===== config.mk =====
export PLATFORM = ihp-sg13g2
export DESIGN_NAME = rc4_sbox_sched
export DESIGN_NICKNAME = d
export VERILOG_FILES = /design/src/rtl/rc4_sbox_sched.sv
export SDC_FILE = /design/constraint.sdc
export NUM_CORES = 1
export LEC_CHECK = 0
export BUFFER_PORTS_ARGS = -buffer_cell sg13g2_buf_2
export CAP_MARGIN = 10
export CORE_ASPECT_RATIO = 2
export CORE_MARGIN = 24
export CORE_UTILIZATION = 64
export CTS_BUF_LIST = sg13g2_buf_4
export DETAILED_ROUTE_END_ITERATION = 8
export GPL_TIMING_DRIVEN = 0
export PLACE_DENSITY = 0.95
export SETUP_SLACK_MARGIN = 0.3
export SYNTH_ARGS = -nofsm -noshare
export SYNTH_HDL_FRONTEND = slang
export SYNTH_SLANG_ARGS = --single-unit

===== constraint.sdc =====
create_clock -name clk -period 6.4 [get_ports clk]
set_input_delay 0 -clock clk [delete_from_list [all_inputs] [get_ports clk]]
set_output_delay 0 -clock clk [all_outputs]
set_load 0.005 [all_outputs]

===== src/rtl/rc4_sbox_sched.sv =====
// RC4 S-box sequencer: owns the 256x8 RAM ports and runs identity fill, key scheduling and
// keystream generation per request, emitting keystream bytes through a valid/ready handshake.
module rc4_sbox_sched #(
  parameter int KEY_BYTES = 4,
  parameter int LEN_W     = 16
) (
  input  logic                   clk,
  input  logic                   rst,
  input  logic                   start,
  input  logic [8*KEY_BYTES-1:0] key,
  input  logic [7:0]             key_length,
  input  logic [LEN_W-1:0]       ks_len,
  output logic [7:0]             ks_data,
  output logic                   ks_valid,
  input  logic                   ks_ready,
  output logic                   busy,
  output logic                   done,
  output logic                   cfg_err,
  output logic [7:0]             raddr_1,
  input  logic [7:0]             rdata_1,
  output logic                   wen_2,
  output logic [7:0]             waddr_2,
  output logic [7:0]             wdata_2,
  output logic                   wen_3,
  output logic [7:0]             addr_3,
  output logic [7:0]             wdata_3,
  input  logic [7:0]             rdata_3
);

  localparam int KW = (KEY_BYTES > 1) ? $clog2(KEY_BYTES) : 1;

  typedef enum logic [3:0] {
    S_IDLE, S_FILL, S_K0, S_K1, S_K2, S_K3,
    S_P0, S_P1, S_P2, S_P3, S_P4, S_P5, S_OUT, S_FIN
  } state_t;

  state_t                 state_q, state_d;
  logic [7:0]             i_q, i_d, j_q, j_d, si_q, si_d;
  logic [KW-1:0]          kidx_q, kidx_d, klast_q, klast_d;
  logic [LEN_W-1:0]       cnt_q, cnt_d, len_q, len_d, cnt_inc;
  logic [8*KEY_BYTES-1:0] key_q, key_d;
  logic [7:0]             ks_data_q, ks_data_d, raddr_1_q, raddr_1_d;
  logic [7:0]             waddr_2_q, waddr_2_d, wdata_2_q, wdata_2_d;
  logic [7:0]             addr_3_q, addr_3_d, wdata_3_q, wdata_3_d;
  logic                   ks_valid_q, ks_valid_d, busy_q, busy_d, done_q, done_d;
  logic                   cfg_err_q, cfg_err_d, wen_2_q, wen_2_d, wen_3_q, wen_3_d;
  logic [7:0]             kbyte, j_ksa, j_prga;

  assign kbyte   = key_q[kidx_q*8 +: 8];
  assign j_ksa   = j_q + rdata_1 + kbyte;
  assign j_prga  = j_q + rdata_1;
  assign cnt_inc = cnt_q + LEN_W'(1);

  always_comb begin
    state_d    = state_q;
    i_d        = i_q;
    j_d        = j_q;
    si_d       = si_q;
    kidx_d     = kidx_q;
    klast_d    = klast_q;
    cnt_d      = cnt_q;
    len_d      = len_q;
    key_d      = key_q;
    ks_data_d  = ks_data_q;
    ks_valid_d = ks_valid_q;
    busy_d     = busy_q;
    done_d     = 1'b0;
    cfg_err_d  = 1'b0;
    // RAM controls are rebuilt every cycle so any state not driving them leaves them at 0.
    raddr_1_d  = 8'd0;
    wen_2_d    = 1'b0;
    waddr_2_d  = 8'd0;
    wdata_2_d  = 8'd0;
    wen_3_d    = 1'b0;
    addr_3_d   = 8'd0;
    wdata_3_d  = 8'd0;
    case (state_q)
      S_IDLE: if (start) begin
        if (key_length != 8'd0 && key_length <= 8'(KEY_BYTES)) begin
          key_d   = key;
          klast_d = KW'(key_length - 8'd1);
          len_d   = ks_len;
          busy_d  = 1'b1;
          i_d     = 8'd0;
          j_d     = 8'd0;
          kidx_d  = '0;
          cnt_d   = '0;
          wen_2_d = 1'b1;
          state_d = S_FILL;
        end else begin
          cfg_err_d = 1'b1;
        end
      end
      S_FILL: if (i_q == 8'hFF) begin
        i_d     = 8'd0;
        state_d = S_K0;
      end else begin
        i_d       = i_q + 8'd1;
        wen_2_d   = 1'b1;
        waddr_2_d = i_q + 8'd1;
        wdata_2_d = i_q + 8'd1;
      end
      S_K0: state_d = S_K1;
      S_K1: begin
        si_d     = rdata_1;
        j_d      = j_ksa;
        addr_3_d = j_ksa;
        kidx_d   = (kidx_q == klast_q) ? '0 : kidx_q + KW'(1);
        state_d  = S_K2;
      end
      // Swap writes are issued in the following cycle; Sj arrives combinationally from rdata_3.
      S_K2, S_P2: begin
        wen_2_d   = 1'b1;
        waddr_2_d = i_q;
        wen_3_d   = 1'b1;
        addr_3_d  = j_q;
        wdata_3_d = si_q;
        state_d   = (state_q == S_K2) ? S_K3 : S_P3;
      end
      S_K3: begin
        i_d = i_q + 8'd1;
        if (i_q != 8'hFF) begin
          raddr_1_d = i_q + 8'd1;
          state_d   = S_K0;
        end else if (len_q == '0) begin
          state_d = S_FIN;
        end else begin
          i_d       = 8'd1;
          j_d       = 8'd0;
          raddr_1_d = 8'd1;
          state_d   = S_P0;
        end
      end
      S_P0: state_d = S_P1;
      S_P1: begin
        si_d     = rdata_1;
        j_d      = j_prga;
        addr_3_d = j_prga;
        state_d  = S_P2;
      end
      S_P3: begin
        raddr_1_d = si_q + rdata_3;
        state_d   = S_P4;
      end
      S_P4: state_d = S_P5;
      S_P5: begin
        ks_data_d  = rdata_1;
        ks_valid_d = 1'b1;
        state_d    = S_OUT;
      end
      S_OUT: if (ks_ready) begin
        ks_valid_d = 1'b0;
        i_d        = i_q + 8'd1;
        cnt_d      = cnt_inc;
        if (cnt_inc == len_q) begin
          done_d  = 1'b1;
          busy_d  = 1'b0;
          state_d = S_IDLE;
        end else begin
          raddr_1_d = i_q + 8'd1;
          state_d   = S_P0;
        end
      end
      S_FIN: begin
        done_d  = 1'b1;
        busy_d  = 1'b0;
        state_d = S_IDLE;
      end
      default: state_d = S_IDLE;
    endcase
  end

  always_ff @(posedge clk or posedge rst) begin
    if (rst) begin
      state_q    <= S_IDLE;
      i_q        <= 8'd0;
      j_q        <= 8'd0;
      si_q       <= 8'd0;
      kidx_q     <= '0;
      klast_q    <= '0;
      cnt_q      <= '0;
      len_q      <= '0;
      key_q      <= '0;
      ks_data_q  <= 8'd0;
      ks_valid_q <= 1'b0;
      busy_q     <= 1'b0;
      done_q     <= 1'b0;
      cfg_err_q  <= 1'b0;
      raddr_1_q  <= 8'd0;
      wen_2_q    <= 1'b0;
      waddr_2_q  <= 8'd0;
      wdata_2_q  <= 8'd0;
      wen_3_q    <= 1'b0;
      addr_3_q   <= 8'd0;
      wdata_3_q  <= 8'd0;
    end else begin
      state_q    <= state_d;
      i_q        <= i_d;
      j_q        <= j_d;
      si_q       <= si_d;
      kidx_q     <= kidx_d;
      klast_q    <= klast_d;
      cnt_q      <= cnt_d;
      len_q      <= len_d;
      key_q      <= key_d;
      ks_data_q  <= ks_data_d;
      ks_valid_q <= ks_valid_d;
      busy_q     <= busy_d;
      done_q     <= done_d;
      cfg_err_q  <= cfg_err_d;
      raddr_1_q  <= raddr_1_d;
      wen_2_q    <= wen_2_d;
      waddr_2_q  <= waddr_2_d;
      wdata_2_q  <= wdata_2_d;
      wen_3_q    <= wen_3_d;
      addr_3_q   <= addr_3_d;
      wdata_3_q  <= wdata_3_d;
    end
  end

  assign ks_data  = ks_data_q;
  assign ks_valid = ks_valid_q;
  assign busy     = busy_q;
  assign done     = done_q;
  assign cfg_err  = cfg_err_q;
  assign raddr_1  = raddr_1_q;
  assign wen_2    = wen_2_q;
  assign waddr_2  = waddr_2_q;
  assign wdata_2  = (state_q == S_K3 || state_q == S_P3) ? rdata_3 : wdata_2_q;
  assign wen_3    = wen_3_q;
  assign addr_3   = addr_3_q;
  assign wdata_3  = wdata_3_q;

endmodule


===== ihp-sg13g2_excerpts/config.mk =====
# Some lines of ihp-sg13g2/config.mk
# The design's config.mk overrides what is set with ?=.
export DONT_USE_CELLS += \
sg13g2_lgcp_1 \
sg13g2_sighold \
sg13g2_slgcp_1 \
sg13g2_dfrbp_2
export IO_PLACER_V ?= Metal2
export IO_PLACER_H ?= Metal3
export MIN_ROUTING_LAYER    ?= Metal2
export MAX_ROUTING_LAYER    ?= Metal5

===== ihp-sg13g2_excerpts/tech.lef =====
# Some lines of ihp-sg13g2/lef/sg13g2_tech.lef
LAYER Metal1
  TYPE ROUTING ;
  DIRECTION HORIZONTAL ;
  PITCH 0.42 ;
  WIDTH 0.16 ;
END Metal1
LAYER Metal2
  TYPE ROUTING ;
  DIRECTION VERTICAL ;
  PITCH 0.48 ;
  WIDTH 0.20 ;
END Metal2
LAYER Metal3
  TYPE ROUTING ;
  DIRECTION HORIZONTAL ;
  PITCH 0.42 ;
  WIDTH 0.20 ;
END Metal3
LAYER Metal4
  TYPE ROUTING ;
  DIRECTION VERTICAL ;
  PITCH 0.48 ;
  WIDTH 0.20 ;
END Metal4
LAYER Metal5
  TYPE ROUTING ;
  DIRECTION HORIZONTAL ;
  PITCH 0.42 ;
  WIDTH 0.20 ;
END Metal5
# Some lines of ihp-sg13g2/lef/sg13g2_stdcell.lef
SITE CoreSite
  CLASS CORE ;
  SIZE 0.48 BY 3.78 ;
END CoreSite

===== ihp-sg13g2_excerpts/setRC.tcl =====
# Some lines of ihp-sg13g2/setRC.tcl
# Resistance in kohm and capacitance in pF, per um of wire. Final timing uses extracted values instead.
set_layer_rc -layer Metal2 -resistance 2.53519E-03 -capacitance 1.69121E-04
set_layer_rc -layer Metal3 -resistance 1.54329E-03 -capacitance 1.82832E-04
set_layer_rc -layer Metal4 -resistance 6.31424E-04 -capacitance 1.66454E-04
set_layer_rc -layer Metal5 -resistance 6.84051E-04 -capacitance 8.57431E-05
set_wire_rc -signal -resistance 2.07259E-03 -capacitance 1.73072E-04
set_wire_rc -clock -resistance 2.48603E-03 -capacitance 1.44812E-04

===== ihp-sg13g2_excerpts/cells.lib =====
/* Parts of the Liberty data used for synthesis and timing (excerpt, values as in the source).
   Cells: for some kinds of gate, the type with the most instances after synthesis of run 1. Some
   cells of the worst setup path after layout of run 1 are included. Some of that path's arcs have
   their delay table, in full. The other tables are samples, cut to their first index points.
   Everything else is left out. */
/* ihp-sg13g2/lib/sg13g2_stdcell_typ_1p20V_25C.lib */
library (sg13g2_stdcell_typ_1p20V_25C) {
  delay_model : table_lookup;
  capacitive_load_unit (1,pf);
  leakage_power_unit : "1pW";
  time_unit : "1ns";
  voltage_unit : "1V";
  nom_temperature : 25;
  nom_voltage : 1.2;
  operating_conditions (sg13g2_stdcell_typ_1p20V_25C) {
    process : 1;
    temperature : 25;
    voltage : 1.2;
  }
  power_lut_template (POWER_7x7ds1) {
    variable_1 : input_transition_time;
    variable_2 : total_output_net_capacitance;
  }
  lu_table_template (TIMING_DELAY_7x7ds1) {
    variable_1 : input_net_transition;
    variable_2 : total_output_net_capacitance;
  }
  power_lut_template (passive_POWER_7x1ds1) {
    variable_1 : input_transition_time;
  }
  cell (sg13g2_buf_1) {
    area : 7.2576;
    pin (X) {
      direction : "output";
      function : "A";
      max_capacitance : 0.3;
      timing () {
        related_pin : "A";
        timing_sense : positive_unate;
        timing_type : combinational;
        cell_rise (TIMING_DELAY_7x7ds1) {
          index_1 ("0.0186, 0.0966, 0.174, 0.3294, 0.6408, 1.263, 2.5074");
          index_2 ("0.001, 0.0234, 0.039, 0.0648, 0.108, 0.18, 0.3");
          values ( \
            "0.0497009, 0.115315, 0.158891, 0.230819, 0.350969, 0.551218, 0.884669", \
            "0.0829743, 0.149228, 0.192875, 0.26469, 0.385024, 0.585176, 0.91895", \
            "0.103788, 0.170779, 0.214343, 0.286279, 0.406452, 0.606907, 0.940268", \
            "0.132908, 0.202704, 0.246186, 0.317797, 0.437829, 0.63809, 0.971759", \
            "0.172056, 0.249008, 0.292117, 0.363637, 0.483223, 0.683356, 1.01661", \
            "0.224761, 0.315172, 0.358203, 0.429152, 0.5489, 0.747993, 1.08054", \
            "0.295565, 0.406667, 0.45348, 0.525325, 0.64542, 0.845755, 1.1786" \
          );
        }
      }
    }
    pin (A) {
      direction : "input";
      capacitance : 0.00226339;
    }
  }
  cell (sg13g2_dfrbpq_1) {
    area : 48.9888;
    cell_leakage_power : 510.516;
    pin (Q) {
      direction : "output";
      function : "IQ";
      max_capacitance : 0.3;
    }
    pin (CLK) {
      direction : "input";
      capacitance : 0.00276968;
      internal_power () {
        rise_power (passive_POWER_7x1ds1) {
          index_1 ("0.0186, 0.0966");
          values ( \
            "0.0110468, 0.0106605" \
          );
        }
      }
    }
    pin (D) {
      direction : "input";
      capacitance : 0.00141962;
    }
    pin (RESET_B) {
      direction : "input";
      capacitance : 0.00508666;
    }
    ff (IQ,IQN) {
      clear : "RESET_B'";
      clocked_on : "CLK";
      next_state : "D";
    }
  }
  cell (sg13g2_nand2_1) {
    area : 7.2576;
    cell_leakage_power : 81.2456;
    pin (Y) {
      direction : "output";
      function : "!(A*B)";
      max_capacitance : 0.3;
    }
    pin (A) {
      direction : "input";
      capacitance : 0.00288593;
    }
    pin (B) {
      direction : "input";
      capacitance : 0.00297812;
    }
  }
  cell (sg13g2_o21ai_1) {
    area : 9.072;
    cell_leakage_power : 126.64;
    pin (Y) {
      direction : "output";
      function : "!((A1+A2)*B1)";
      max_capacitance : 0.3;
      timing () {
        related_pin : "A1";
        timing_sense : negative_unate;
        timing_type : combinational;
        cell_fall (TIMING_DELAY_7x7ds1) {
          index_1 ("0.0186, 0.0966, 0.174, 0.3294, 0.6408, 1.263, 2.5074");
          index_2 ("0.001, 0.0234, 0.039, 0.0648, 0.108, 0.18, 0.3");
          values ( \
            "0.0463427, 0.141384, 0.206096, 0.312835, 0.491527, 0.788969, 1.28459", \
            "0.0732122, 0.176555, 0.241735, 0.348663, 0.527427, 0.824863, 1.32033", \
            "0.089886, 0.206298, 0.274053, 0.382101, 0.560917, 0.858647, 1.35448", \
            "0.11147, 0.254549, 0.329951, 0.444608, 0.626838, 0.925009, 1.42063", \
            "0.137592, 0.328458, 0.419869, 0.550991, 0.749079, 1.05726, 1.55546", \
            "0.166737, 0.433131, 0.552685, 0.716619, 0.949946, 1.29328, 1.81636", \
            "0.199399, 0.565233, 0.732938, 0.954609, 1.25187, 1.66783, 2.264" \
          );
        }
      }
      internal_power () {
        related_pin : "B1";
        rise_power (POWER_7x7ds1) {
          index_1 ("0.0186, 0.0966");
          index_2 ("0.001, 0.0234");
          values ( \
            "0.00172614, 0.00224959", \
            "0.00156982, 0.00200902" \
          );
        }
      }
    }
    pin (A1) {
      direction : "input";
      capacitance : 0.00337155;
    }
    pin (A2) {
      direction : "input";
      capacitance : 0.0033406;
    }
    pin (B1) {
      direction : "input";
      capacitance : 0.00320963;
    }
  }
}

* Word level (Yosys, flattened, before mapping)
Index checks and enable logic that the tools add are counted.
Cells by class: add/sub/neg operators 7, $lt $le $gt $ge 1, equality and inequality tests 24, shifts and indexed selects 1, mux-type cells 55, reduce and logical (&&, ||, !) cells 21
Operators with widths (count):
- $mux 8 | 14
- $pmux 8 s4 | 2
- $mux 16 | 3
- $pmux 4 s12 | 1
- $pmux 8 s3 | 2
- $pmux 16 s2 | 1
- $shiftx 32x6->8 | 1
- $mux 4 | 7
- $add 8x8->8 | 3
- $eq 4x4->1 const B | 6
- $add 16x1->16 const B | 1
- $eq 16x16->1 | 1
- $eq 4x3->1 const B | 4
- $logic_not 16->1 | 1
- $pmux 8 s2 | 1
- $mux 1 | 15
- $ne 2x2->1 const B | 7
- $reduce_and 4->1 | 3
- $reduce_and 5->1 | 2
- $add 8x1->8 const B | 1
- $eq 4x2->1 const B | 2
- $eq 8x8->1 const B | 1
- $le 8x3->1 const B | 1
- $ne 8x8->1 const B | 1
- 19 further kinds | 28
Storage, ports and cells: flip-flop bits (word level) 150, input port bits 76, output and inout bits 54

* Longest topological paths before layout
Gate-level depths: netlist of run 1.
depth in word-level cells 5, depth in mapped cells 14, gate-level depth less buffers 9

* Worst setup path before layout of run 1
OpenSTA, ideal clock, no wires.
kind register to register, from reg cnt_q[1], to reg raddr_1_q[7], in the netlist raddr_1[7], setup time 133 ps, arrival time 1686 ps, required time 6267 ps, slack 4580 ps, cell stages (with the launch flop) 14, cells stage by stage dfrbpq_1 > buf_16 > nand4_1 > buf_4 > nor4_2 > buf_8 > nand4_1 > xnor2_1 > xor2_1 > and4_1 > buf_4 > o21ai_1 > a22oi_1 > nand4_1
Between the ends: cells in the longest elaborated chain, start to end 5
Ends and longest elaborated chain:
- start: declaration | RTL line 40 | logic [LEN_W-1:0] cnt_q, cnt_d, len_q, len_d, cnt_inc;
- start signal: assignment | RTL line 203 | cnt_q <= cnt_d;
- $add 16x1->16 | RTL line 52 | assign cnt_inc = cnt_q + LEN_W'(1);
- $eq 16x16->1 | RTL line 155 | if (cnt_inc == len_q) begin
- $mux 8 | RTL line 155
- $mux 8 | RTL line 151 | S_OUT: if (ks_ready) begin
- $pmux 8 s3 | RTL line 77 | case (state_q)
- via raddr_1_d[7] | RTL line 42 | logic [7:0] ks_data_q, ks_data_d, raddr_1_q, raddr_1_d;
- end signal: assignment | RTL line 211 | raddr_1_q <= raddr_1_d;
- end: declaration | RTL line 42
The timed path passes the listed nets, and every way through them passes these cells. A chain may end at the register's enable or synchronous reset.

* Worst setup path after layout of run 1
Ends and elaborated chain as after synthesis.

* Cells and area after synthesis of run 1, for the excerpt's cell types
Instances and area:
- dfrbpq_1 | count 150, area 7348.3 um^2
- o21ai_1 | count 83, area 753.0 um^2
- nand2_1 | count 71, area 515.3 um^2
- buf_1 | count 43, area 312.1 um^2
- types not in the excerpt (34) | count 501, area 6166.7 um^2
- total | count 848, area 15095.3 um^2

* Cell delays on the worst setup path of the routed design of run 1
Extracted parasitics: loads include the wires, and delays are computed at the effective capacitance, not at the whole load.
Launch: kind register to register, clock arrival at the launching flip-flop 0.3798 ns
Arc by arc:
- dfrbpq_1 | arc CLK->Q, edges rise->rise, wire delay to the input 0.0000 ns, slew at the input 0.0378 ns, fanout 1, load capacitance 0.0182 pF, arc delay 0.2156 ns
- buf_16 | arc A->X, edges rise->rise, wire delay to the input 0.0001 ns, slew at the input 0.0815 ns, fanout 3, load capacitance 0.0106 pF, arc delay 0.0883 ns
- buf_1 | arc A->X, edges rise->rise, wire delay to the input 0.0001 ns, slew at the input 0.0198 ns, fanout 8, load capacitance 0.0345 pF, arc delay 0.1467 ns
- nand4_1 | arc B->Y, edges rise->fall, wire delay to the input 0.0002 ns, slew at the input 0.1461 ns, fanout 1, load capacitance 0.0042 pF, arc delay 0.1361 ns
- buf_4 | arc A->X, edges fall->fall, wire delay to the input 0.0000 ns, slew at the input 0.0977 ns, fanout 4, load capacitance 0.0298 pF, arc delay 0.1203 ns
- nor4_2 | arc A->Y, edges fall->rise, wire delay to the input 0.0005 ns, slew at the input 0.0383 ns, fanout 1, load capacitance 0.0096 pF, arc delay 0.1696 ns
- buf_8 | arc A->X, edges rise->rise, wire delay to the input 0.0001 ns, slew at the input 0.1434 ns, fanout 3, load capacitance 0.0205 pF, arc delay 0.1164 ns
- buf_1 | arc A->X, edges rise->rise, wire delay to the input 0.0002 ns, slew at the input 0.0293 ns, fanout 8, load capacitance 0.0388 pF, arc delay 0.1626 ns
- nand4_1 | arc D->Y, edges rise->fall, wire delay to the input 0.0008 ns, slew at the input 0.1632 ns, fanout 4, load capacitance 0.0199 pF, arc delay 0.2810 ns
- xnor2_1 | arc B->Y, edges fall->rise, wire delay to the input 0.0001 ns, slew at the input 0.2550 ns, fanout 2, load capacitance 0.0137 pF, arc delay 0.2054 ns
- xor2_1 | arc B->X, edges rise->rise, wire delay to the input 0.0002 ns, slew at the input 0.1707 ns, fanout 1, load capacitance 0.0046 pF, arc delay 0.1473 ns
- and4_1 | arc A->X, edges rise->rise, wire delay to the input 0.0000 ns, slew at the input 0.0712 ns, fanout 1, load capacitance 0.0063 pF, arc delay 0.1538 ns
- buf_4 | arc A->X, edges rise->rise, wire delay to the input 0.0001 ns, slew at the input 0.0514 ns, fanout 4, load capacitance 0.0229 pF, arc delay 0.1062 ns
- o21ai_1 | arc A1->Y, edges rise->fall, wire delay to the input 0.0003 ns, slew at the input 0.0397 ns, fanout 2, load capacitance 0.0091 pF, arc delay 0.0887 ns
- a22oi_1 | arc A1->Y, edges fall->rise, wire delay to the input 0.0001 ns, slew at the input 0.0856 ns, fanout 1, load capacitance 0.0042 pF, arc delay 0.0977 ns
- nand4_1 | arc A->Y, edges rise->fall, wire delay to the input 0.0000 ns, slew at the input 0.0857 ns, fanout 1, load capacitance 0.0025 pF, arc delay 0.0924 ns
- dlygate4sd3_1 | arc A->X, edges fall->fall, wire delay to the input 0.0000 ns, slew at the input 0.0755 ns, fanout 1, load capacitance 0.0022 pF, arc delay 0.3947 ns
At the end point: arrival time 3.1051 ns, required time 6.6714 ns, slack 3.5663 ns

==> flow_summary_export.csv, run 1 <==
group,metric,value,unit
status,status,"complete, but fails checks",
status,violations,"max-fanout violations",
grt,grt_use_metal2,35.4,%
timing,fmax,0.353,GHz
job,maxCapViolCount,0,
logic_synthesis,ys_ff_latch,150,
setup_path,startpoint_type,"register",
final_layout,nets,1229,
setup_path,endpoint_kind,"register",
timing,drv_slew,0,
setup_path,setup.worst_path.class,"reg2reg",
clocking,h-tree-depth,5,
floorplan,die-area,0.0415,mm^2
drt,wl_metal3,14.3,mm
floorplan,initial_utilization,65.7,%
power_and_ir_drop,leakage,439,nW
setup_path,critPathRequiredTime,6670,ps
logic_synthesis,yosys.area_share.simple,18.4,%
logic_synthesis,syn_inst,848,
logic_synthesis,synth_cell_types,38,
drt,drc_errors,0,
floorplan,ioPinCount,130,
grt,use_metal3,15.7,%
timing,fin_crit_sh,44.3,%
timing,fin_skew,13.9,ps
timing,worst_pin_slew,399,ps
drt,firstDrtPassIters,5,
floorplan,core_area,0.0230,mm^2
placed_design,dpl-instance-area,0.0167,mm^2
drt,route.vias.total,8076,
setup_path,r2r_cells,16,
final_layout,n_fill_cell,773,
timing,rsz0062_at_grt,"false",
setup_path,cp.arrival,3110,ps
power_and_ir_drop,peakVddDrop,2.34,mV
clocking,numCtsBuffers,49,
placed_design,place.gp.congestion,0.537,
drt,drt_iter0_drc,784,
timing,drv_fanout,1,
grt,grt_max_degree,17,
timing,setup_tns,0,ps
timing,fin_crit,2830,ps
logic_synthesis,synth-xor-area-share,5.67,%
hold_path,hold_class,"in2reg",
drt,wl_metal2,20.7,mm
placed_design,io_buffer_count,124,
floorplan,std_cell_rows,56,
clocking,cts-root-buf,"buf_4",
logic_synthesis,synth.avg_cell_area,17.8,um^2
drt,antenna_left,0,
clocking,insertion_delay,390,ps
logic_synthesis,yosysWarnings,1,
logic_synthesis,synth_fp_nets,924,
clocking,cts_tree,"done",
clocking,cts_sinks,150,
grt,track_usage,12.6,%
final_layout,drive_gt1_share,18.7,%
clocking,ctsLongestPathBuffers,3,
final_layout,finish.instance_area,0.0185,mm^2
grt,grt.busiest_layer,"Metal2",
grt,grt_pass1_wl,58.1,mm
setup_path,timing.critical_path.fanout_max,8,
timing,relSlewSlack,84.1,%
grt,overflow,0,
logic_synthesis,synthMuxAreaShare,10.4,%
grt,antenna_found_initial,0,
timing,final_hold_viol_count,0,
floorplan,die_y,265,um
clocking,clkTransAtPathRegs,40,ps
floorplan,taps,0,
logic_synthesis,synth_comb_area_leader,"simple AND/OR/NAND/NOR gates",
drt,viasPerCell,6.96,
hold_path,min_path_cells,5,
floorplan,die_w,157,um
logic_synthesis,yosysSeqAreaShare,48.7,%
grt,use_metal4,1.77,%
clocking,cts_resized,0,
grt,grt_pass1_vias,7559,
logic_synthesis,synth.cell_area,0.0151,mm^2
logic_synthesis,synth_compound_area_share,10.7,%
power_and_ir_drop,p_per_area,172,mW/mm^2
timing,finalSetupViolations,0,
final_layout,area.growth.synth_to_final,22.8,%
final_layout,n_antenna_cell,0,
drt,routed_wl,39.0,mm
drt,wl_metal4,3.96,mm
placed_design,post-dp-hpwl,25.3,mm
drt,routedWlPerCell,33.6,um
synth_stat cells, drive strengths merged:
cell type | count | area (um^2)
nor2 | 54 | 399
nand3 | 35 | 318
nor4 | 16 | 207
nor3 | 16 | 152
o21ai | 83 | 753
nand3b | 9 | 114
mux4 | 8 | 305
xnor2 | 32 | 464
and2 | 24 | 218
a221oi | 7 | 102
and4 | 5 | 72.6
nand2b | 9 | 81.6
or4 | 4 | 58.1
inv | 25 | 136
dfrbpq | 150 | 7350
xor2 | 27 | 392
mux2 | 70 | 1270
buf | 75 | 787
a21oi | 34 | 319
and3 | 11 | 140
or3 | 13 | 167
nand2 | 71 | 515
a21o | 24 | 305
nor2b | 8 | 72.6
a22oi | 13 | 141
or2 | 9 | 83.5
nand4 | 16 | 174
layer usage:
metal | vias up | share of wire (%)
Metal2 | 3833 | 53
Metal1 | 3708 | -
Metal5 | - | 0.082
Metal4 | 10 | 10
Metal3 | 525 | 37
metrics by stage:
stage / cells / util, % / hold slack (ps) / power [mW] / worst slack, ps
global route: 1161 / 80.7 / 10.6 / 3.32 / 3360
CTS: 1161 / 80.7 / 2.44 / 3.15 / 3620
detailed placement: 1035 / 72.6 / 173 / 2.58 / 4010
global placement: 972 / 70.6 / 165 / 2.51 / 2770
floorplan: 848 / - / 72.1 / 2.27 / 3640
finish: 1161 / 80.7 / 31.9 / 3.20 / 3570
critical path, stage by stage (launching register included):
cell and delay (ps):
dfrbpq_1 220, buf_16 90, buf_1 150, nand4_1 140, buf_4 120, nor4_2 170
buf_8 120, buf_1 160, nand4_1 280, xnor2_1 210, xor2_1 150, and4_1 150
buf_4 110, o21ai_1 90, a22oi_1 100, nand4_1 90, dlygate4sd3_1 390
cells in the final DEF (no fill, tap or decap), types with 35 or more instances in the layout:
| master | instances |
|---|---|
| nor2_1 | 52 |
| o21ai_1 | 83 |
| dfrbpq_1 | 150 |
| buf_2 | 141 |
| mux2_1 | 70 |
| dlygate4sd3_1 | 67 |
| nand3_1 | 35 |
| buf_4 | 55 |
| buf_1 | 106 |
| nand2_1 | 71 |
| inv_1 | 35 |
report_power, final:
part	total, mW	switching, mW	internal (mW)
clock network	0.546	0.261	0.284
logic	1.02	0.545	0.471
registers	1.63	0.0837	1.55
final cells by class:
| cell class | count | area, um^2 | share of cell area, % |
|---|---|---|---|
| Inverter | 25 | 136 | 0.734 |
| Clock inverter | 10 | 54.4 | 0.294 |
| Multi-Input combinational cell | 598 | 6820 | 36.8 |
| Clock buffer | 49 | 711 | 3.84 |
| Sequential cell | 150 | 7350 | 39.6 |
| Timing Repair Buffer | 254 | 2680 | 14.4 |
| Buffer | 75 | 787 | 4.25 |
timing repair:
action	4_1_cts	5_1_grt
setup buffers	0	0
endpoints found under the hold margin	77	0
endpoints found under the setup margin	0	0
hold buffers	67	0
state kept, by name, indices dropped and copies added, names as in the netlist:
signal     flops
key_q         32
cnt_q         16
len_q         16
addr_3         8
i_q            8
j_q            8
ks_data        8
raddr_1        8
si_q           8
waddr_2        8
wdata_2_q      8
wdata_3        8
state_q        4
kidx_q         2
klast_q        2
busy           1
cfg_err        1
done           1
ks_valid       1
wen_2          1
wen_3          1
kinds of logic after synthesis:
group | Yosys count
flops | 150
xor+xnor | 59
simple gates | 300
mux | 78
compound gates | 161
buf+inv | 100
final timing paths:
| kind | from | endpoint | slack [ps] |
|---|---|---|---|
| worst max-delay path | cnt_q[1]$_DFFE_PP0P_ | raddr_1[7]$_DFF_PP0_ | 3570 |
| worst min-delay path | rdata_3[5] | raddr_1[5]$_DFF_PP0_ | 30 |
| worst max register to register | cnt_q[1]$_DFFE_PP0P_ | raddr_1[7]$_DFF_PP0_ | 3570 |
| worst min register to register | busy$_DFFE_PP0P_ | busy$_DFFE_PP0P_ | 300 |
| max in group asynchronous | rst | raddr_1[2]$_DFF_PP0_ | 5460 |
| min in group asynchronous | rst | ks_data[3]$_DFFE_PP0P_ | 110 |
Power figures use the tool's default switching activity.
==> run 2, diff against run 1 <==
Settings changed: ABC_AREA set to 1, CORE_UTILIZATION 64 to 52, PLACE_DENSITY 0.95 to 0.91.
Clock period 6.4 ns to 2.4 ns, I/O delays scaled along.
==> run 2 against run 1 <==
Compared with the run above: core utilization fell by 14 points; largest power group unchanged; the flow still finishes with violations (max-fanout violations); critical path type unchanged; routed wire length fell by 18%; synthesized cell count rose by 2.1%; largest cell class unchanged.
==> flow_summary_export.csv, run 2 <==
group,metric,value,unit
status,status,"complete, but fails checks",
status,violations,"max-fanout violations",
power_and_ir_drop,p_int,5.75,mW
setup_path,r2r_slack,340,ps
setup_path,critPathRequiredTime,2660,ps
timing,setup_tns,0,ps
logic_synthesis,synth.cell_area,0.0137,mm^2
setup_path,setup.worst_path.class,"reg2reg",
power_and_ir_drop,peakVddDrop,9.07,mV
logic_synthesis,ys_top_cells_by_count,"208 x nand2_1, 150 x dfrbpq_1, 109 x inv_1",
final_layout,mostFrequentLayoutCells,"198 x nand2_1, 150 x dfrbpq_1, 136 x buf_2, 117 x inv_1, 73 x o21ai_1",
final_layout,register_area,0.00735,mm^2
floorplan,die-area,0.0451,mm^2
grt,track_usage,9.55,%
power_and_ir_drop,p_per_area,457,mW/mm^2
timing,fmax,0.486,GHz
timing,worst_slack,344,ps
logic_synthesis,synth_cell_types,25,
floorplan,die_w,163,um
floorplan,ioPinCount,130,
logic_synthesis,syn_inst,866,
floorplan,std_cell_rows,60,
final_layout,area.growth.synth_to_final,25.6,%
final_layout,stdcell_count,1176,
setup_path,timing.critical_path.fanout_max,8,
final_layout,drive_gt1_share,18.0,%
timing,final_hold_viol_count,0,
hold_path,worstHoldStart,"rdata_3[2]",
grt,overflow,0,
power_and_ir_drop,clkPwrFrac,18.0,%
logic_synthesis,ys_ff_latch,150,
grt,grt_max_degree,17,
timing,drv_fanout,1,
drt,routed_wl,32.0,mm
setup_path,startpoint_type,"register",
timing,fin_crit,2060,ps
placed_design,post-dp-hpwl,22.7,mm
hold_path,hold_class,"in2reg",
floorplan,core_area,0.0259,mm^2
timing,drv_slew,0,
power_and_ir_drop,swShare,26.8,%
final_layout,regMostFlops,"key_q",
timing,fin_skew,16.4,ps
floorplan,taps,0,
power_and_ir_drop,leakage,672,nW
drt,viasPerCell,6.03,
grt,antenna_found_initial,0,
setup_path,cp.arrival,2310,ps
setup_path,endpoint_kind,"register",
setup_path,r2r_cells,16,
timing,rsz0062_at_grt,"true",
floorplan,die_y,277,um
timing,relSlewSlack,84.6,%
power_and_ir_drop,pwr-share-comb,27.6,%
hold_path,hold_end,"raddr_1[2]$_DFF_PP0_",
final_layout,n_fill_cell,1200,
clocking,cts-root-buf,"buf_4",
final_layout,top_regs,"key_q x32, cnt_q x16, len_q x16",
drt,firstDrtPassIters,4,
setup_path,r2r-end,"raddr_1[5]$_DFF_PP0_",
final_layout,largest_reg_flops,32,
drt,routedWlPerCell,27.2,um
logic_synthesis,yosysSeqAreaShare,53.7,%
clocking,cts_sinks,150,
placed_design,placed_cells,1039,
placed_design,io_buffer_count,129,
power_and_ir_drop,power.switching,2.10,mW
logic_synthesis,synth_most_common_cell,"nand2_1",
logic_synthesis,synth.avg_cell_area,15.8,um^2
final_layout,mostFrequentLayoutCell,"nand2_1",
power_and_ir_drop,seqPwrFrac,54.4,%
clocking,insertion_delay,380,ps
drt,antenna_left,0,
clocking,clkTransAtPathRegs,40,ps
hold_path,min_path_cells,4,
logic_synthesis,yosysTopAreaCellShare,53.7,%
timing,finalSetupViolations,0,
clocking,ctsLongestPathBuffers,3,
logic_synthesis,synth_top_cell_by_area,"dfrbpq_1",
placed_design,place.gp.congestion,0.560,
final_layout,nets,1244,
timing,worst_pin_slew,387,ps
logic_synthesis,synth_fp_nets,942,
grt,grt_pass1_wl,48.2,mm
logic_synthesis,synth_ff_type,"dfrbpq_1",
final_layout,n_antenna_cell,0,
floorplan,initial_utilization,52.8,%
clocking,cts_tree,"done",
drt,drc_errors,0,
timing,holdWs,29.4,ps
drt,drt_iter0_drc,465,
placed_design,pre_cts_slack,59.9,ps
clocking,h-tree-depth,5,
job,maxCapViolCount,0,
clocking,numCtsBuffers,49,
setup_path,r2r-start,"cnt_q[1]$_DFFE_PP0P_",
timing,fin_crit_sh,85.6,%
grt,grt_pass1_vias,6725,
final_layout,multiInputGateArea,0.00558,mm^2
logic_synthesis,yosysWarnings,1,
drt,route.vias.total,7090,
logic_synthesis,synth_area_leaders,"dfrbpq_1 54%, nand2_1 11%, mux2_1 5.8%",
[run 2: cell types whose count changed after synthesis, moves of 10 or more]
cell,before,now
a21o_1,24,5
and2_1,24,6
buf_1,43,22
buf_2,17,0
inv_1,25,109
mux2_1,70,44
nand2_1,71,208
nand4_1,16,6
nor2_1,52,70
o21ai_1,83,73
or3_1,12,0
xor2_1,27,17
[run 2: logic make-up after synthesis]
group | after synthesis | synth area share, %
muxes | 44 | 5.84
buffers and inverters | 133 | 5.85
DFF | 150 | 53.7
and+or+nand+nor | 372 | 21.5
xor gates and xnor gates | 44 | 4.67
AOI/OAI and AO/OA | 123 | 8.41
[run 2: what timing repair did]
action	4_1_cts	5_1_grt
setup endpoints to repair	14	40
hold buffers	66	0
endpoints found under the hold margin	76	0
pin swaps	3	12
gates resized for setup	2	22
setup buffers	3	8
[run 2: power by group through the flow]
| stage | sequential (mW) | combinational (mW) | clock, mW |
|---|---|---|---|
| floorplan | 4.26 | 1.35 | 0 |
| global placement | 4.31 | 1.87 | 0 |
| detailed placement | 4.31 | 1.99 | 0 |
| CTS | 4.27 | 2.10 | 1.41 |
| global route | 4.31 | 2.41 | 1.54 |
| finish | 4.27 | 2.16 | 1.41 |
[run 2: metal layers]
| layer | global-route usage (%) | vias up | wire (um) |
|---|---|---|---|
| Metal3 | 12.6 | 319 | 12400 |
| Metal5 | 0 | - | 0 |
| Metal1 | - | 3520 | - |
| Metal2 | 26.6 | 3251 | 17400 |
| Metal4 | 0.568 | 0 | 2170 |
[run 2: area by class of cell]
| cell class | instances | share of cell area, % |
|---|---|---|
| multi-input combinational | 583 | 32.5 |
| sequential | 150 | 42.8 |
| inverter | 109 | 3.50 |
| clock buffer | 49 | 4.14 |
| clock inverter | 10 | 0.317 |
| buffer | 24 | 1.23 |
| timing repair buffer | 251 | 15.6 |
[run 2: worst max path at each step]
stage | start | endpoint | slack [ps]
6_report | cnt_q[1]$_DFFE_PP0P_ | raddr_1[5]$_DFF_PP0_ | 340
5_1_grt | cnt_q[1]$_DFFE_PP0P_ | busy$_DFFE_PP0P_ | 140
4_1_cts | cnt_q[0]$_DFFE_PP0P_ | raddr_1[1]$_DFF_PP0_ | 320
3_5_place_dp | cnt_q[1]$_DFFE_PP0P_ | raddr_1[7]$_DFF_PP0_ | 60
3_3_place_gp | cnt_q[1]$_DFFE_PP0P_ | raddr_1[5]$_DFF_PP0_ | 90
2_1_floorplan | cnt_q[1]$_DFFE_PP0P_ | raddr_1[5]$_DFF_PP0_ | 500
[run 2: stage by stage]
step	util [%]	area (um^2)	total power [mW]
after global placement	57.3	14800	6.18
after floorplan	-	13700	5.62
final	66.3	17200	7.85
after global routing	66.3	17200	8.25
after CTS	65.8	17000	7.78
after detailed placement	58.5	15200	6.30
[run 2: critical path: stages (launching register included)]
cell,delay [ps]
dfrbpq_1,190
buf_8,80
nand3_1,110
nor3_2,160
nand4_1,170
nor3_2,130
buf_2,130
xnor2_1,140
xnor2_1,150
nor2_2,60
nand3_1,90
nor2b_1,70
nand3_1,160
nand2_2,60
nand2_2,130
nand2_1,70
nand2_1,50
==> run 3, diff against run 2 <==
Settings changed: CORE_UTILIZATION 52 to 58, PLACE_DENSITY 0.91 to 0.95.
Clock period 2.4 ns to 1.9 ns, I/O delays scaled along.
==> run 3 against run 2 <==
Compared with the run above: the run ends with max-fanout violations, negative setup slack unresolved; core utilization is 13 points higher; worst hold slack better by 16 ps; global-route usage is 2.8 points higher; die area is 8.0% lower; register-to-register slack worse by 510 ps; sequential cell count stayed put; critical path type unchanged.
==> flow_summary_export.csv, run 3 (synthesized netlist as in run 2, its figures left out) <==
group,metric,value,unit
final_layout,mostFrequentLayoutCell,"buf_2",
power_and_ir_drop,peakVddDrop,14.5,mV
placed_design,pre_cts_slack,-417,ps
setup_path,r2r_cells,21,
floorplan,std_cell_rows,56,
final_layout,area.growth.synth_to_final,33.6,%
timing,fin_crit,2070,ps
setup_path,endpoint,"busy$_DFFE_PP0P_",
job,maxCapViolCount,0,
setup_path,cp_slowest_stage_delay,190,ps
drt,antenna_left,0,
floorplan,die_y,265,um
timing,worst_slack,-166,ps
floorplan,taps,0,
status,violations,"max-fanout violations, negative setup slack",
setup_path,crit_path_top_delay_cell,"dfrbpq_1",
setup_path,critPathRequiredTime,2160,ps
final_layout,finish.instance_area,0.0183,mm^2
final_layout,register_area,0.00736,mm^2
timing,worst_pin_slew,420,ps
placed_design,io_buffer_count,129,
hold_path,hold_class,"in2reg",
floorplan,core_area,0.0230,mm^2
power_and_ir_drop,p_per_area,595,mW/mm^2
clocking,numCtsBuffers,49,
timing,fmax,0.484,GHz
timing,fin_crit_sh,109,%
power_and_ir_drop,p_int,7.67,mW
final_layout,drive_gt1_share,27.6,%
timing,fin_skew,21.2,ps
placed_design,place.gp.congestion,0.551,
floorplan,initial_utilization,59.5,%
setup_path,endpoint_kind,"register",
final_layout,n_antenna_cell,0,
clocking,cts-root-buf,"buf_4",
grt,grt_pass1_vias,7446,
placed_design,dpl-instance-area,0.0152,mm^2
drt,route.vias.total,8052,
setup_path,r2r-end,"busy$_DFFE_PP0P_",
drt,routed_wl,38.7,mm
power_and_ir_drop,clkPwrFrac,16.9,%
final_layout,largest_reg_flops,32,
timing,final_hold_viol_count,0,
clocking,insertion_delay,390,ps
timing,drv_fanout,1,
clocking,clkTransAtPathRegs,40,ps
timing,finalSetupViolations,12,
final_layout,nets,1308,
setup_path,path_cells,"buf_8 -> buf_4 -> nand4_1 -> nand2_1 -> nand2_2 -> nand2_1 -> nand2_1 -> nor2_1 -> nand2_1 -> nor2_1 -> nand2_1 -> nor2_1 -> nand2_1 -> nor2_2 -> nand3_1 -> nor2b_1 -> nand3_1 -> buf_1 -> nand2_2 -> nand3_1 -> nand2_1",
clocking,cts_tree,"done",
setup_path,cp.arrival,2330,ps
final_layout,top_regs,"key_q x32, cnt_q x16, len_q x16",
setup_path,r2r_slack,-170,ps
status,status,"complete, but fails checks",
setup_path,setup.worst_path.class,"reg2reg",
setup_path,critical_path.startpoint,"cnt_q[0]$_DFFE_PP0P_",
power_and_ir_drop,swShare,29.4,%
clocking,cts_sinks,150,
final_layout,multiInputGateArea,0.00587,mm^2
floorplan,die_w,157,um
drt,routedWlPerCell,31.2,um
floorplan,ioPinCount,130,
drt,drc_errors,0,
clocking,ctsLongestPathBuffers,3,
power_and_ir_drop,pwr-share-comb,33.1,%
timing,rsz0062_at_grt,"true",
power_and_ir_drop,power.switching,3.19,mW
timing,drv_slew,0,
grt,antenna_found_initial,0,
final_layout,regMostFlops,"key_q",
drt,viasPerCell,6.49,
final_layout,n_fill_cell,768,
grt,overflow,0,
grt,track_usage,12.4,%
final_layout,mostFrequentLayoutCells,"156 x buf_2, 147 x nand2_1, 143 x dfrbpq_1, 105 x inv_1, 97 x buf_1",
clocking,h-tree-depth,5,
power_and_ir_drop,seqPwrFrac,50.1,%
setup_path,crit_top_cell,"nand2_1",
grt,grt_pass1_wl,56.6,mm
setup_path,startpoint_type,"register",
setup_path,r2r-start,"cnt_q[0]$_DFFE_PP0P_",
drt,firstDrtPassIters,5,
floorplan,die-area,0.0415,mm^2
setup_path,timing.critical_path.fanout_max,5,
timing,setup_tns,-1560,ps
power_and_ir_drop,leakage,467,nW
placed_design,post-dp-hpwl,23.0,mm
timing,relSlewSlack,83.3,%
drt,drt_iter0_drc,780,
grt,grt_max_degree,17,
run 3: cell types whose count changed in the layout (fill, tap and decap cells not counted), moves of 15 or more:
| cell | delta |
|---|---|
| nand2_1 | -51 |
| nand2_2 | +51 |
| buf_1 | +27 |
| buf_2 | +20 |
| nor2_1 | -15 |
| nor2_2 | +15 |
run 3: worst min-delay path by stage:
stage | slack [ps] | cells past startpoint | startpoint | endpoint
after floorplan | 70 | 1 | key_length[0] | klast_q[0]$_DFFE_PP0P_
after global placement | 160 | 2 | key_length[0] | klast_q[0]$_DFFE_PP0P_
after detailed placement | 170 | 2 | key_length[0] | klast_q[0]$_DFFE_PP0P_
after CTS | 10 | 4 | rdata_3[3] | raddr_1[3]$_DFF_PP0_
after global routing | 20 | 4 | rdata_3[3] | raddr_1[3]$_DFF_PP0_
final | 50 | 4 | rdata_3[3] | raddr_1[3]$_DFF_PP0_
run 3: through the flow:
step                      hold slack [ps]  util [%]  total power [mW]  cells
after global routing                 20.3      79.6              11.3   1240
after global placement                158      64.7              7.80    995
after detailed placement              168      66.1              7.99   1037
final                                45.9      79.6              10.9   1240
after floorplan                      72.2         -              7.11    866
after CTS                            11.5      77.6              10.4   1216
run 3: worst max-delay path, delay by kind of cell (launching register included):
family / cells / cell delay [ps]
buf+inv: 3 / 290
flops: 1 / 190
simple gates: 18 / 1470
run 3: what timing repair did:
action / 4_1_cts / 5_1_grt
hold endpoints to repair: 77 / 0
hold buffers: 67 / 0
endpoints found under the setup margin: 108 / 97
gates resized for setup: 91 / 74
setup buffers: 53 / 23
pin swaps: 22 / 23
cloned: 0 / 0
run 3: routing by layer:
layer	GRT usage [%]	routed length, um
Metal2	34.4	19800
Metal3	15.6	14300
Metal4	1.73	4590
Metal5	0	18
run 3: cell type report:
type | instances | share of cell area [%]
buffer | 24 | 1.57
clock buffer | 49 | 3.89
clock inverter | 10 | 0.298
inverter | 109 | 3.45
multi-input combinational | 583 | 32.1
sequential | 150 | 40.3
timing repair buffer | 315 | 18.4
run 3: power groups by stage:
stage          logic (mW)  clock network (mW)  registers, mW
2_1_floorplan        1.73                   0           5.38
3_3_place_gp         2.37                   0           5.44
3_5_place_dp         2.55                   0           5.44
4_1_cts              3.20                1.78           5.41
5_1_grt              3.89                1.96           5.48
6_report             3.59                1.83           5.44
